File: config.mk
export PLATFORM = asap7
export DESIGN_NAME = dl_decode_queue
export DESIGN_NICKNAME = d
export VERILOG_FILES = /design/src/rtl/dl_decode_queue.sv
export SDC_FILE = /design/constraint.sdc
export NUM_CORES = 1
export LEC_CHECK = 0
export ABC_AREA = 1
export BUFFER_PORTS_ARGS = -buffer_cell BUFx2_ASAP7_75t_R
export CAP_MARGIN = 20
export CORE_ASPECT_RATIO = 1.1
export CORE_UTILIZATION = 56
export CORNER = BC
export CTS_CLUSTER_SIZE = 12
export DETAILED_ROUTE_END_ITERATION = 12
export GPL_TIMING_DRIVEN = 0
export PLACE_DENSITY = 0.79
export SLEW_MARGIN = 40
export SYNTH_ARGS = -nofsm -noshare
export SYNTH_HDL_FRONTEND = slang
export SYNTH_SLANG_ARGS = --single-unit
File: constraint.sdc
# times in ps, capacitances in fF
create_clock -name clk -period 240 [get_ports clk]
set_input_delay 48 -clock clk [delete_from_list [all_inputs] [get_ports clk]]
set_output_delay 48 -clock clk [all_outputs]
set_load 2 [all_outputs]
File: src/rtl/dl_decode_queue.sv
`default_nettype none
// ============================================================================
//  Module   : dl_decode_queue
//  Brief    : DLFloat16 instruction decoder followed by a small FIFO of
//             decoded entries (ready/valid on both sides, flush, 1-cycle
//             latency from push to head).
//  Revision : 1.0  initial release
// ============================================================================
module dl_decode_queue #(
   parameter int       DEPTH   = 4,
   parameter bit [6:0] OPC_FP  = 7'b1011011,
   parameter bit [6:0] OPC_FMA = 7'b1000011,
   parameter bit [6:0] OPC_FMS = 7'b1000111
) (
   input  logic                     clk,
   input  logic                     rst_n,
   input  logic [31:0]              instr,
   input  logic                     in_valid,
   input  logic                     out_ready,
   input  logic                     flush,
   output logic                     in_ready,
   output logic                     out_valid,
   output logic [3:0]               ena,
   output logic [2:0]               rm,
   output logic [1:0]               sel1,
   output logic [2:0]               sel2,
   output logic                     op,
   output logic                     illegal,
   output logic [$clog2(DEPTH):0]   count
);

   localparam int c_AW = $clog2(DEPTH);
   localparam int c_CW = c_AW + 1;
   localparam int c_EW = 14;   // ena(4) rm(3) sel1(2) sel2(3) op(1) illegal(1)

   // fun5 codes of the FP opcode space
   localparam logic [4:0] c_F_ADD  = 5'b00000;
   localparam logic [4:0] c_F_SUB  = 5'b00001;
   localparam logic [4:0] c_F_MUL  = 5'b00010;
   localparam logic [4:0] c_F_DIV  = 5'b00011;
   localparam logic [4:0] c_F_SQRT = 5'b01011;
   localparam logic [4:0] c_F_CVA  = 5'b01000;
   localparam logic [4:0] c_F_CVB  = 5'b01001;
   localparam logic [4:0] c_F_CMP  = 5'b00100;
   localparam logic [4:0] c_F_MM   = 5'b00101;
   localparam logic [4:0] c_F_CLS  = 5'b10100;

   localparam logic [c_CW-1:0] c_FULL = c_CW'(DEPTH);

   // ------------------------------------------------------------------------
   // Decode
   // ------------------------------------------------------------------------
   logic [4:0] w_fun5;
   logic [2:0] w_rm;
   logic [6:0] w_opc;
   logic [3:0] w_ena;
   logic [1:0] w_sel1;
   logic [2:0] w_sel2;
   logic       w_op;
   logic       w_ill;
   logic       w_unused_bits;

   assign w_fun5        = instr[31:27];
   assign w_rm          = instr[14:12];
   assign w_opc         = instr[6:0];
   // Register-address fields play no part in unit selection
   assign w_unused_bits = ^{instr[26:15], instr[11:7]};

   // Combinational decode of the incoming word; anything unmatched is illegal
   always_comb begin
      w_ena  = 4'd0;
      w_sel1 = 2'b00;
      w_sel2 = 3'b000;
      w_op   = 1'b0;
      w_ill  = 1'b0;
      if (w_opc == OPC_FMA) begin
         w_ena = 4'd9;
      end else if (w_opc == OPC_FMS) begin
         w_ena = 4'd9;
         w_op  = 1'b1;
      end else if (w_opc == OPC_FP) begin
         case (w_fun5)
            c_F_ADD:  w_ena = 4'd1;
            c_F_SUB:  begin w_ena = 4'd1; w_op = 1'b1; end
            c_F_MUL:  w_ena = 4'd2;
            c_F_DIV:  w_ena = 4'd3;
            c_F_SQRT: w_ena = 4'd4;
            c_F_CVA:  w_ena = 4'd7;
            c_F_CVB:  w_ena = 4'd8;
            c_F_CMP: begin
               case (w_rm)
                  3'b000:  begin w_ena = 4'd5; w_sel1 = 2'b01; end
                  3'b001:  begin w_ena = 4'd5; w_sel1 = 2'b10; end
                  3'b010:  begin w_ena = 4'd5; w_sel1 = 2'b11; end
                  default: w_ill = 1'b1;
               endcase
            end
            c_F_MM: begin
               case (w_rm)
                  3'b000:  begin w_ena = 4'd6; w_sel2 = 3'b001; end
                  3'b001:  begin w_ena = 4'd6; w_sel2 = 3'b010; end
                  default: w_ill = 1'b1;
               endcase
            end
            c_F_CLS: begin
               case (w_rm)
                  3'b010:  begin w_ena = 4'd6; w_sel2 = 3'b011; end
                  3'b001:  begin w_ena = 4'd6; w_sel2 = 3'b100; end
                  3'b000:  begin w_ena = 4'd6; w_sel2 = 3'b101; end
                  default: w_ill = 1'b1;
               endcase
            end
            default: w_ill = 1'b1;
         endcase
      end else begin
         w_ill = 1'b1;
      end
   end

   logic [c_EW-1:0] w_entry;
   assign w_entry = {w_ena, w_rm, w_sel1, w_sel2, w_op, w_ill};

   // ------------------------------------------------------------------------
   // Queue
   // ------------------------------------------------------------------------
   logic [c_EW-1:0] r_mem [0:DEPTH-1];
   logic [c_AW-1:0] r_wr_ptr;
   logic [c_AW-1:0] r_rd_ptr;
   logic [c_CW-1:0] r_count;
   logic            w_push;
   logic            w_pop;
   logic [c_EW-1:0] w_head;

   // in_ready deliberately ignores out_ready: a full queue never takes a
   // word even if the head leaves in the same cycle.
   assign in_ready  = (r_count != c_FULL);
   assign out_valid = (r_count != '0);
   assign w_push    = in_valid & in_ready;
   assign w_pop     = out_valid & out_ready;

   // Storage write; flush drops the push so nothing is written
   always_ff @(posedge clk) begin
      if (rst_n && !flush && w_push) begin
         r_mem[r_wr_ptr] <= w_entry;
      end
   end

   // Pointer and occupancy bookkeeping; reset beats flush beats traffic
   always_ff @(posedge clk) begin
      if (!rst_n) begin
         r_wr_ptr <= '0;
         r_rd_ptr <= '0;
         r_count  <= '0;
      end else if (flush) begin
         r_wr_ptr <= '0;
         r_rd_ptr <= '0;
         r_count  <= '0;
      end else begin
         if (w_push) begin
            r_wr_ptr <= r_wr_ptr + c_AW'(1);
         end
         if (w_pop) begin
            r_rd_ptr <= r_rd_ptr + c_AW'(1);
         end
         if (w_push && !w_pop) begin
            r_count <= r_count + c_CW'(1);
         end else if (!w_push && w_pop) begin
            r_count <= r_count - c_CW'(1);
         end
      end
   end

   // Head fields are forced to zero whenever the queue is empty
   assign w_head  = out_valid ? r_mem[r_rd_ptr] : '0;
   assign ena     = w_head[13:10];
   assign rm      = w_head[9:7];
   assign sel1    = w_head[6:5];
   assign sel2    = w_head[4:2];
   assign op      = w_head[1];
   assign illegal = w_head[0];
   assign count   = r_count;

endmodule
`default_nettype wire

* Word-level counts from Yosys, hierarchy flattened *
Memory sizes are Yosys's and may differ from the RTL's. A register that Yosys moved wholly into a read port is not among the register bits.
Index checks and enable logic that the tools add are counted.

operators by class
  $add $sub $neg = 4
  eq/ne operators = 15
  mux-type cells = 35
  bitwise gates (word level) = 3
  reductions and logical operators = 17

operator list
  cell                                                 count
  case mux 4 bit (9 select lines)                      1
  two-way mux 3 bit                                    8
  equality test 7 bit, second input constant           3
  equality test 5 x 4 -> 1 bit, second input constant  3
  two-way mux 14 bit                                   1
  two-way mux 2 bit                                    6
  two-way mux 4 bit                                    3
  two-way mux 1 bit                                    11
  equality test 5 x 2 -> 1 bit, second input constant  2
  equality test 5 x 3 -> 1 bit, second input constant  2
  case mux 3 bit (3 select lines)                      1
  OR reduction 2 bit                                   4
  OR reduction 7 bit                                   1
  case mux 2 bit (3 select lines)                      1
  case mux 3 bit (2 select lines)                      1
  equality test 5 x 1 -> 1 bit, second input constant  1
  equality test 5 bit, second input constant           1
  logical NOT 5 bit                                    1
  adder 2 x 1 -> 2 bit, second input constant          2
  logical AND 1 bit                                    4
  case mux 2 bit (2 select lines)                      1
  adder 3 x 1 -> 3 bit, second input constant          1
  equality test 3 x 1 -> 1 bit, second input constant  1
  equality test 3 x 2 -> 1 bit, second input constant  1
  other kinds (10)                                     13

storage, ports and cells
  register bits = 7
  bits in writable memories = 56
  input bits = 37
  output and inout port bits = 19
  word-level logic and storage cells = 78
  memories kept = 1

memories
  memory  words  width  rd ports  clocked after memory_dff  write ports  line  source
  r_mem   4      14     1         1                         1            126   logic [c_EW-1:0] r_mem [0:DEPTH-1];

* Depth between registers and ports, before layout *
Gate-level depths: netlist of the first run.

  word-level depth = 7
  depth in mapped cells = 9
  depth with buffers taken out = 8

* Worst setup path after synthesis of the first run *
No wires, ideal clock.

  path type = flip-flop to flip-flop
  from = reg r_count[0] (netlist: count[0])
  to = mem r_mem[1][13]
  setup time = 15.2 ps
  arrival time = 172.3 ps
  data required time = 224.8 ps
  setup slack = 52.5 ps
  cell stages (with the launch flop) = 9
  path buffers = 1
  clock period less this slack = 187.5 ps
  cell sequence = DFFHQNx1 -> AND2x4 -> NAND2x2 -> NAND2x2 -> NOR2x2 -> NAND2x2 -> BUFx6f -> AND2x4 -> AOI21x1

on the way
  word-level cells in the longest chain between the ends = 5

ends and longest elaborated chain
  element                                  line  source
  start, declared                          129   logic [c_CW-1:0] r_count;
  start signal, assigned                   166   r_count <= r_count + c_CW'(1);
  start signal, assigned                   168   r_count <= r_count - c_CW'(1);
  inequality test 3 bit                    136   assign in_ready = (r_count != c_FULL);
  net in_ready                             21    output logic in_ready,
  bitwise AND 1 bit                        138   assign w_push = in_valid & in_ready;
  logical AND 1 bit                        143   if (rst_n && !flush && w_push) begin
  two-way mux 1 bit                        143
  two-way mux 1 bit (implied by the code)  144   r_mem[r_wr_ptr] <= w_entry;
  end, declared                            126

The timed path passes the listed nets, and every way through them passes these cells.

==> qor.yml, run 1 <==
grt_overflow: 0
dp_hpwl_um: 722
firstDrtPassIters: 3
m4_length_um: 81
synth_async_sr_flop_share_pct: 0
cts_tree: "built"
end_kind: "output port"
area_growth_syn_to_layout_pct: 15.4
peakVddDrop_mv: 4.45
wirelength_m2_um: 377
r2r_end: "r_mem[1][10]"
fin_setup_tns_ps: 0
leakagePower_nw: 41.5
synth_cells: 413
max-cap-violations: 0
synth_ff_type: "DFFHQNx1"
dieArea_um2: 136
synth_compound_area_share_pct: 32.3
design_area_um2: 60.1
yosysWarnings: 1
fin_crit_sh_pct: 97.1
ys_top_cells_by_count: "85 x AO21x1, 65 x DFFHQNx1, 46 x AOI21x1"
vias_per_cell: 6.51
clockRootBuffer: "BUFx2"
r2r_slack_ps: 32
vias: 3557
synth_comb_area_leader: "compound AO/OA/AOI/OAI gates"
relSlewSlack_pct: 83.6
hp-class: "in -> reg"
initial_core_util_pct: 57.1
synth_top_area_share_pct: 36.4
setup_viol: 0
die_h_um: 12.1
insertion_delay_ps: 45
htreeDepth: 3
rows: 37
criticalPathCategory: "reg -> out"
fin_skew_ps: 3.14
die_w_um: 11.2
arrival_ps: 185
startpoint_type: "register"
yosys.area_share.simple_pct: 22.6
drv_slew: 0
drive_above_1_share_pct: 31.1
postPlaceCellArea_um2: 56.7
ant_nets: 0
pin_count: 56
postCtsHoldBufs: 0
synth.distinct_cells: 29
p_per_area_mw_per_mm2: 17700
first_global_vias: 3445
clkTransAtPathRegs_ps: 23
totalWireLength_um: 966
clkSinkCount: 65
synth-seq-area-share_pct: 36.4
synth_fp_nets: 450
wl_m3_um: 477
drc: 0
r2r_start: "count[0]"
drtIter0Drc: 56
synthAdderAreaFrac_pct: 0
grt_pass1_wl_um: 1590
ys_ff_latch: 65
clock.fmax_mhz: 4290
synth_xor_xnor_area_share_pct: 0.616
path_max_fanout: 10
crit_end: "sel2[1]"
yosys.area.top_type: "DFFHQNx1"
hold_viol_final: 0
tightestPinTransition_ps: 52.5
nets: 505
status: "finished clean"
syn_area_um2: 52.1
power.total_mw: 1.06
core_um2: 91.2
cp.required_ps: 192
period_needed_ps: 233
grt_max_degree: 11
netlist_top_cells_area: "DFFHQNx1 36%, AO21x1 14%, AOI21x1 10%, NOR2x1 6.7%, OAI21x1 4.7%"
yosysMostFrequentCell: "AO21x1"
postSynthAreaPerCell_um2: 0.126
grtUsageTotal_pct: 9.25
numCtsBuffers: 9
portBuffers: 34
cts_max_path_buffers: 2
diodes: 0
wire_per_inst_um: 1.77
gp_congestion: 0.551
worst-r2r-cell-count: 9
[critical path, stage by stage (launching register included)]
cell	delay, ps
DFFHQNx1	46
BUFx6f	19
BUFx2	25
AO21x1	21
AOI21x1	10
BUFx2	17
[final cells by class]
| type | count | area, um^2 |
|---|---|---|
| Buffer | 24 | 3.08 |
| Clock buffer | 15 | 1.78 |
| Sequential cell | 65 | 19.0 |
| Fill cell | 528 | 31.1 |
| Tap cell | 74 | 2.16 |
| Timing Repair Buffer | 44 | 3.47 |
| Inverter | 33 | 1.68 |
| Multi-Input combinational cell | 291 | 29.0 |
[registers in the layout (all words and copies together) (netlist names), named ones only]
name and cells:
count 3, r_wr_ptr 2, r_rd_ptr 2, r_mem 56
[kinds of logic (layout without fill, tap and decap cells)]
family / count (synthesis) / in the layout
flops: 65 / 65
simple gates: 123 / 123
xor+xnor: 2 / 2
buf+inv: 57 / 116
compound gates: 166 / 166
[metal layers]
layer / vias up / part of all wire, % / track usage (%)
M1: 1478 / - / -
M2: 1884 / 39 / 20.7
M3: 162 / 49 / 18.6
M4: 33 / 8.4 / 2.68
M5: 0 / 3.1 / 3.15
M6: 0 / 0 / 0
M7: - / 0 / 0
[how the worst min path moves through the flow]
stage                            from          end  slack, ps  depth (start not counted)
after CTS                   instr[13]  r_mem[2][8]         22                          2
after global routing        instr[13]  r_mem[2][8]         20                          2
after global placement    r_mem[3][2]  r_mem[3][2]         43                          2
final                       instr[13]  r_mem[2][8]         24                          2
after floorplan           r_mem[3][2]  r_mem[3][2]         42                          2
after detailed placement  r_mem[3][2]  r_mem[3][2]         43                          2
[per-stage QoR]
step | utilization, % | setup WS [ps] | cells | hold slack (ps)
global route | 65.9 | -0.459 | 546 | 20.4
CTS | 65.0 | 0.179 | 541 | 22.0
detailed placement | 62.2 | 29.4 | 521 | 42.9
finish | 65.9 | 6.97 | 546 | 23.9
global placement | 62.2 | 29.7 | 521 | 42.6
floorplan | - | 52.5 | 413 | 41.6
[power by group]
group          switching (mW)  internal [mW]
Clock                   0.142          0.177
Sequential             0.0300          0.483
Combinational           0.109          0.121
[placed cells by master, fill, tap and decap left out]
cell type,Yosys,layout
AND2x2,26,26
OAI22x1,2,2
AO21x1,85,85
NAND2x2,6,6
XOR2x2,1,1
NOR2x1,40,40
AND3x1,11,11
DFFHQNx2,0,2
INVx4,1,1
XNOR2x2,1,1
BUFx4f,0,2
OR2x2,1,1
BUFx12f,2,3
NOR2x2,1,1
BUFx12,0,4
BUFx2,13,47
AO21x2,6,6
INVx2,2,3
AND4x1,1,1
BUFx6f,5,10
NOR3x1,1,1
AOI211x1,1,1
INVx3,0,1
OA21x2,5,5
BUFx3,4,17
NAND3x1,1,1
AND2x4,8,8
INVx5,2,2
NAND2x1,27,27
INVx1,28,26
DFFHQNx1,65,63
AOI21x1,46,46
OAI21x1,21,21
[timing repair]
item | CTS | global route
setup buffers | 5 | 5
setup endpoints to repair | 15 | 11
resized for setup | 15 | 11
gates cloned | 0 | 0
(Power assumes the default switching activity.)
==> run 2, diff against run 1 <==
==> constraint.sdc (replaced) <==
# times in ps, capacitances in fF
create_clock -name clk -period 284 [get_ports clk]
set_input_delay 56.8 -clock clk [delete_from_list [all_inputs] [get_ports clk]]
set_output_delay 56.8 -clock clk [all_outputs]
set_load 2 [all_outputs]
==> run 2 against run 1 <==
  * Global-route usage fell by 0.083 points
  * Sequential power fell by 15%
  * Count of clock-buffer cells in the layout did not move
  * Power fell by 16%
  * Clock power fell by 15%
  * Die area did not move
  * Flip-flop and latch count did not move
  * Utilization fell by 1.7 points
  * Non-clock buffer count fell by 10
  * Critical endpoint is now ena[1]
  * Largest power group unchanged
==> qor.yml, run 2 (synthesis results as in run 1) <==
status: "finished clean"  # unchanged
nets: 495  # was 505
clock.fmax_mhz: 3690
fin_crit_sh_pct: 95.5
drc: 0  # unchanged
die_w_um: 11.2  # unchanged
totalWireLength_um: 954  # was 966 um
initial_core_util_pct: 57.1  # unchanged
ant_nets: 0  # unchanged
relSlewSlack_pct: 82.4  # was 83.6%
startpoint_type: "register"  # unchanged
end_kind: "output port"  # unchanged
portBuffers: 34  # unchanged
setup_viol: 0  # unchanged
fin_setup_tns_ps: 0  # unchanged
period_needed_ps: 271
numCtsBuffers: 9  # unchanged
largest_register: "r_mem"  # unchanged
area_growth_syn_to_layout_pct: 12.3  # was 15.4%
postCtsHoldBufs: 0  # unchanged
cts_resized: 0  # was 15
drtIter0Drc: 77  # was 56
min-delay-start: "instr[13]"  # unchanged
path_max_fanout: 10  # unchanged
grt_pass1_wl_um: 1570  # was 1590 um
arrival_ps: 214  # was 185 ps
grtUsageTotal_pct: 9.17  # was 9.25%
final_cell_mix: "85 x AO21x1, 65 x DFFHQNx1, 57 x BUFx2, 46 x AOI21x1, 40 x NOR2x1"  # was 85 x AO21x1, 63 x DFFHQNx1, 47 x BUFx2, 46 x AOI21x1, 40 x NOR2x1
cts_tree: "built"  # unchanged
max-cap-violations: 0  # unchanged
clockRootBuffer: "BUFx2"  # unchanged
hold_viol_final: 0  # unchanged
dp_cells: 521  # unchanged
fin_skew_ps: 2.78  # was 3.14 ps
worst-r2r-cell-count: 8  # was 9
hold_depth: 2  # unchanged
grt_setup_unrepaired: "no"
clkSinkCount: 65  # unchanged
first_global_vias: 3423  # was 3445
diodes: 0  # unchanged
firstDrtPassIters: 3  # unchanged
dp_hpwl_um: 722  # unchanged
core_um2: 91.2  # unchanged
largest_reg_flops: 56  # unchanged
pin_count: 56  # unchanged
insertion_delay_ps: 45  # about the same
tightestPinTransition_ps: 56.3  # was 52.5 ps
gp_congestion: 0.551  # unchanged
vias_per_cell: 6.57  # was 6.51
post-cts-setup-buffers: 0  # was 5
rows: 37  # unchanged
r2r_start: "count[0]"  # unchanged
r2r_end: "r_wr_ptr[1]"  # was r_mem[1][10]
dieArea_um2: 136  # unchanged
drv_slew: 0  # unchanged
wire_per_inst_um: 1.78  # was 1.77 um
crit_end: "ena[1]"  # was sel2[1]
p_per_area_mw_per_mm2: 15200  # was 17700 mW/mm^2
htreeDepth: 3  # unchanged
cts_max_path_buffers: 2  # unchanged
criticalPathCategory: "reg -> out"  # unchanged
r2r_slack_ps: 79  # was 32 ps
cp.required_ps: 227  # was 192 ps
hp-class: "in -> reg"  # unchanged
peakVddDrop_mv: 3.76  # was 4.45 mV
fin_cells: 536  # was 546
drive_above_1_share_pct: 28.8  # was 31.1%
grt_overflow: 0  # unchanged
leakagePower_nw: 38.7  # was 41.5 nW
clkTransAtPathRegs_ps: 23  # about the same
grt_max_degree: 11  # unchanged
vias: 3523  # was 3557
mostFrequentLayoutCell: "AO21x1"  # unchanged
die_h_um: 12.1  # unchanged
==> run 2: cell types whose count changed in the layout (fill, tap and decap cells not counted), moves of 2 or more <==
cell / previous run / this run
DFFHQNx1: 63 / 65
INVx1: 26 / 28
DFFHQNx2: 2 / 0
BUFx6f: 10 / 5
BUFx3: 17 / 4
BUFx2: 47 / 57
==> run 2: worst min path at each step <==
stage / to / slack, ps
after detailed placement: r_mem[3][2] / 43
after CTS: r_mem[2][8] / 31
after global routing: r_mem[2][8] / 30
after global placement: r_mem[3][2] / 43
final: r_mem[2][8] / 32
after floorplan: r_mem[3][2] / 42
==> run 2: metrics by stage <==
step | setup WS [ps] | hold WS (ps) | util [%] | cell area (um^2) | power, mW
3_5_place_dp | 64.6 | 42.9 | 62.2 | 56.7 | 0.635
5_1_grt | 3.87 | 29.7 | 64.2 | 58.5 | 0.913
3_3_place_gp | 64.9 | 42.6 | 62.2 | 56.7 | 0.632
6_report | 12.8 | 31.9 | 64.2 | 58.5 | 0.891
2_1_floorplan | 89.9 | 41.6 | - | 52.1 | 0.606
4_1_cts | 12.2 | 30.8 | 64.2 | 58.5 | 0.893
==> run 2: final cells by class <==
type | count | area (um^2)
fillers | 544 | 32.7
multi-input cells | 291 | 29.0
flip-flops and latches | 65 | 19.0
plain buffers | 24 | 2.55
repair buffers | 34 | 2.48
well taps | 74 | 2.16
clock buffers | 15 | 1.78
inverters | 33 | 1.63
==> run 2: where the power goes <==
part | total, mW | internal, mW | switching (mW)
combinational | 0.187 | 0.0969 | 0.0897
clock | 0.270 | 0.149 | 0.120
sequential | 0.434 | 0.408 | 0.0261
==> run 2: layer usage <==
metal / track usage, % / routed length (um) / up-vias
M5: 3.15 / 30 / 0
M2: 20.3 / 376 / 1865
M7: 0 / 0 / -
M3: 18.3 / 464 / 166
M6: 0 / 0 / 0
M4: 3.04 / 82 / 34
M1: - / - / 1458
==> run 2: worst max-delay path: stages, from the launching register on <==
cell and delay, ps:
DFFHQNx1 53, INVx1 21, BUFx2 29, AO21x1 20, AO21x1 17, AOI21x1 8
BUFx2 17
==> run 3, diff against run 2 <==
--- a/config.mk
+++ b/config.mk
@@ -13,7 +13,6 @@
 export CORNER = BC
 export CTS_CLUSTER_SIZE = 12
 export DETAILED_ROUTE_END_ITERATION = 12
-export GPL_TIMING_DRIVEN = 0
 export PLACE_DENSITY = 0.79
 export SLEW_MARGIN = 40
 export SYNTH_ARGS = -nofsm -noshare
==> run 3 against run 2 <==
  * Setup slack improved by 15 ps
  * Flip-flop and latch count unchanged
  * Power down 1.8%
  * Sequential share of layout area grew 1.0 points
  * Clock skew up 0.80 ps
  * Cell count shrank 2.6%
  * Via count down 0.48%
  * Clock power shrank 4%
==> qor.yml, run 3 (synthesis results as in run 1) <==
arrival_ps: 200  # was 214 ps
grtUsageTotal_pct: 8.80  # was 9.17%
status: "finished clean"  # unchanged
wirelength_m2_um: 340  # was 376 um
setup_viol: 0  # unchanged
drc: 0  # unchanged
clkSinkCount: 65  # unchanged
vias_per_cell: 6.72  # was 6.57
drive_above_1_share_pct: 26.6  # was 28.8%
dp_hpwl_um: 653  # was 722 um
fin_crit_sh_pct: 90.3  # was 95.5%
cts_tree: "built"  # unchanged
fillers: 508  # was 544
grt_setup_unrepaired: "no"  # unchanged
leakagePower_nw: 36.2  # was 38.7 nW
clockRootBuffer: "BUFx2"  # unchanged
r2r_slack_ps: 56  # was 79 ps
dieArea_um2: 136  # unchanged
drtIter0Drc: 41  # was 77
totalWireLength_um: 911  # was 954 um
cp.required_ps: 227  # about the same
vias: 3506  # was 3523
r2r_start: "count[0]"  # unchanged
crit_buf_inv: 3  # unchanged
r2r_end: "r_mem[1][8]"  # was r_wr_ptr[1]
final.setup.worst_slack_ps: 27.4  # was 12.8 ps
clkTransAtPathRegs_ps: 24  # was 23 ps
dpl_worst_slack_ps: 55.5  # was 64.6 ps
crit_end: "sel2[1]"  # was ena[1]
post-cts-setup-buffers: 0  # unchanged
startpoint_type: "register"  # unchanged
pin_count: 56  # unchanged
m4_length_um: 84  # was 82 um
cpLargestDelayFamily: "buffers and inverters"  # unchanged
end_kind: "output port"  # unchanged
gp_congestion: 0.529  # was 0.551
fin_setup_tns_ps: 0  # unchanged
area_growth_syn_to_layout_pct: 8.84  # was 12.3%
portBuffers: 38  # was 34
peakVddDrop_mv: 4.07  # was 3.76 mV
grt_overflow: 0  # unchanged
cpMaxStageDelayCell: "DFFHQNx1"  # unchanged
min-delay-start: "instr[13]"  # unchanged
hold_viol_final: 0  # unchanged
hp-class: "in -> reg"  # unchanged
p_per_area_mw_per_mm2: 15400  # was 15200 mW/mm^2
core_um2: 91.2  # unchanged
crit_path_cell_trace: "INVx1 -> BUFx3 -> AO21x1 -> AO21x1 -> AOI21x1 -> BUFx2"  # was INVx1 -> BUFx2 -> AO21x1 -> AO21x1 -> AOI21x1 -> BUFx2
insertion_delay_ps: 46  # was 45 ps
largest_register: "r_mem"  # unchanged
cpPeakStageDelay_ps: 41  # was 53 ps
worst-r2r-cell-count: 8  # unchanged
fin_skew_ps: 3.58  # was 2.78 ps
numCtsBuffers: 9  # unchanged
tightestPinTransition_ps: 78.0  # was 56.3 ps
drv_slew: 0  # unchanged
clock.fmax_mhz: 3900  # was 3690 MHz
diodes: 0  # unchanged
wl_m3_um: 458  # was 464 um
period_needed_ps: 257  # was 271 ps
postCtsHoldBufs: 0  # unchanged
rows: 37  # unchanged
cts_max_path_buffers: 2  # unchanged
first_global_vias: 3385  # was 3423
nets: 481  # was 495
final_cell_mix: "85 x AO21x1, 65 x DFFHQNx1, 47 x BUFx2, 46 x AOI21x1, 40 x NOR2x1"  # was 85 x AO21x1, 65 x DFFHQNx1, 57 x BUFx2, 46 x AOI21x1, 40 x NOR2x1
die_h_um: 12.1  # unchanged
largest_reg_flops: 56  # unchanged
path_max_fanout: 28  # was 10
htreeDepth: 3  # unchanged
path_depth: 6  # unchanged
initial_core_util_pct: 57.1  # unchanged
max-cap-violations: 0  # unchanged
criticalPathCategory: "reg -> out"  # unchanged
cts_resized: 0  # unchanged
firstDrtPassIters: 4  # was 3
mostFrequentLayoutCell: "AO21x1"  # unchanged
die_w_um: 11.2  # unchanged
relSlewSlack_pct: 75.6  # was 82.4%
grt_max_degree: 29  # was 11
ant_nets: 0  # unchanged
cpMostUsedCell: "AO21x1"
grt_pass1_wl_um: 1530  # was 1570 um
wire_per_inst_um: 1.75  # was 1.78 um
[run 3: cell types whose count changed in the layout (fill, tap and decap cells not counted)]
cell and delta:
BUFx12 -1, BUFx12f -2, BUFx2 -10, BUFx3 +2, BUFx4f +2, BUFx6f -5
[run 3: cell type report]
cell class / count / area [um^2] / share of cell area, %
timing repair buffer: 44 / 3.30 / 5.81
sequential: 65 / 19.0 / 33.4
multi-input combinational: 291 / 29.0 / 51.1
clock buffer: 15 / 1.71 / 3.01
inverter: 33 / 1.63 / 2.88
tap: 74 / 2.16 / 3.81
[run 3: per-stage QoR]
| step | hold slack, ps | power [mW] | cell area, um^2 | std cells | util, % |
|---|---|---|---|---|---|
| detailed placement | 43.5 | 0.631 | 55.0 | 507 | 60.3 |
| finish | 31.6 | 0.874 | 56.7 | 522 | 62.2 |
| global placement | 42.7 | 0.628 | 55.0 | 507 | 60.3 |
| floorplan | 41.6 | 0.606 | 52.1 | 413 | - |
| global route | 28.5 | 0.899 | 56.7 | 522 | 62.2 |
| CTS | 30.2 | 0.876 | 56.7 | 522 | 62.2 |
[run 3: per-layer routing]
metal / track usage (%) / up-vias / share of wire (%)
M7: 0 / - / 0
M6: 0 / 0 / 0
M5: 2.94 / 0 / 3.1
M4: 2.98 / 29 / 9.2
M3: 18.0 / 175 / 50
M2: 19.0 / 1872 / 37
M1: - / 1430 / -
[run 3: report_power, final]
group	internal [mW]	switching [mW]	leakage [nW]
Sequential	0.408	0.0259	9.26
Combinational	0.0938	0.0880	25.6
Clock	0.138	0.121	1.34
[run 3: worst min path at each step]
stage	endpoint	depth (start not counted)	slack, ps
floorplan	r_mem[3][2]	2	42
global placement	r_mem[3][2]	2	43
detailed placement	r_mem[2][13]	2	44
CTS	r_mem[0][8]	2	30
global route	r_mem[0][8]	2	29
finish	r_mem[0][8]	2	32
[run 3: worst reg2reg max path: stages (launching register included)]
cell	delay, ps
DFFHQNx1	53
AND2x4	23
NAND2x2	10
NAND2x2	17
NOR2x2	23
NAND2x2	39
INVx5	28
NOR2x1	16
AO21x1	13
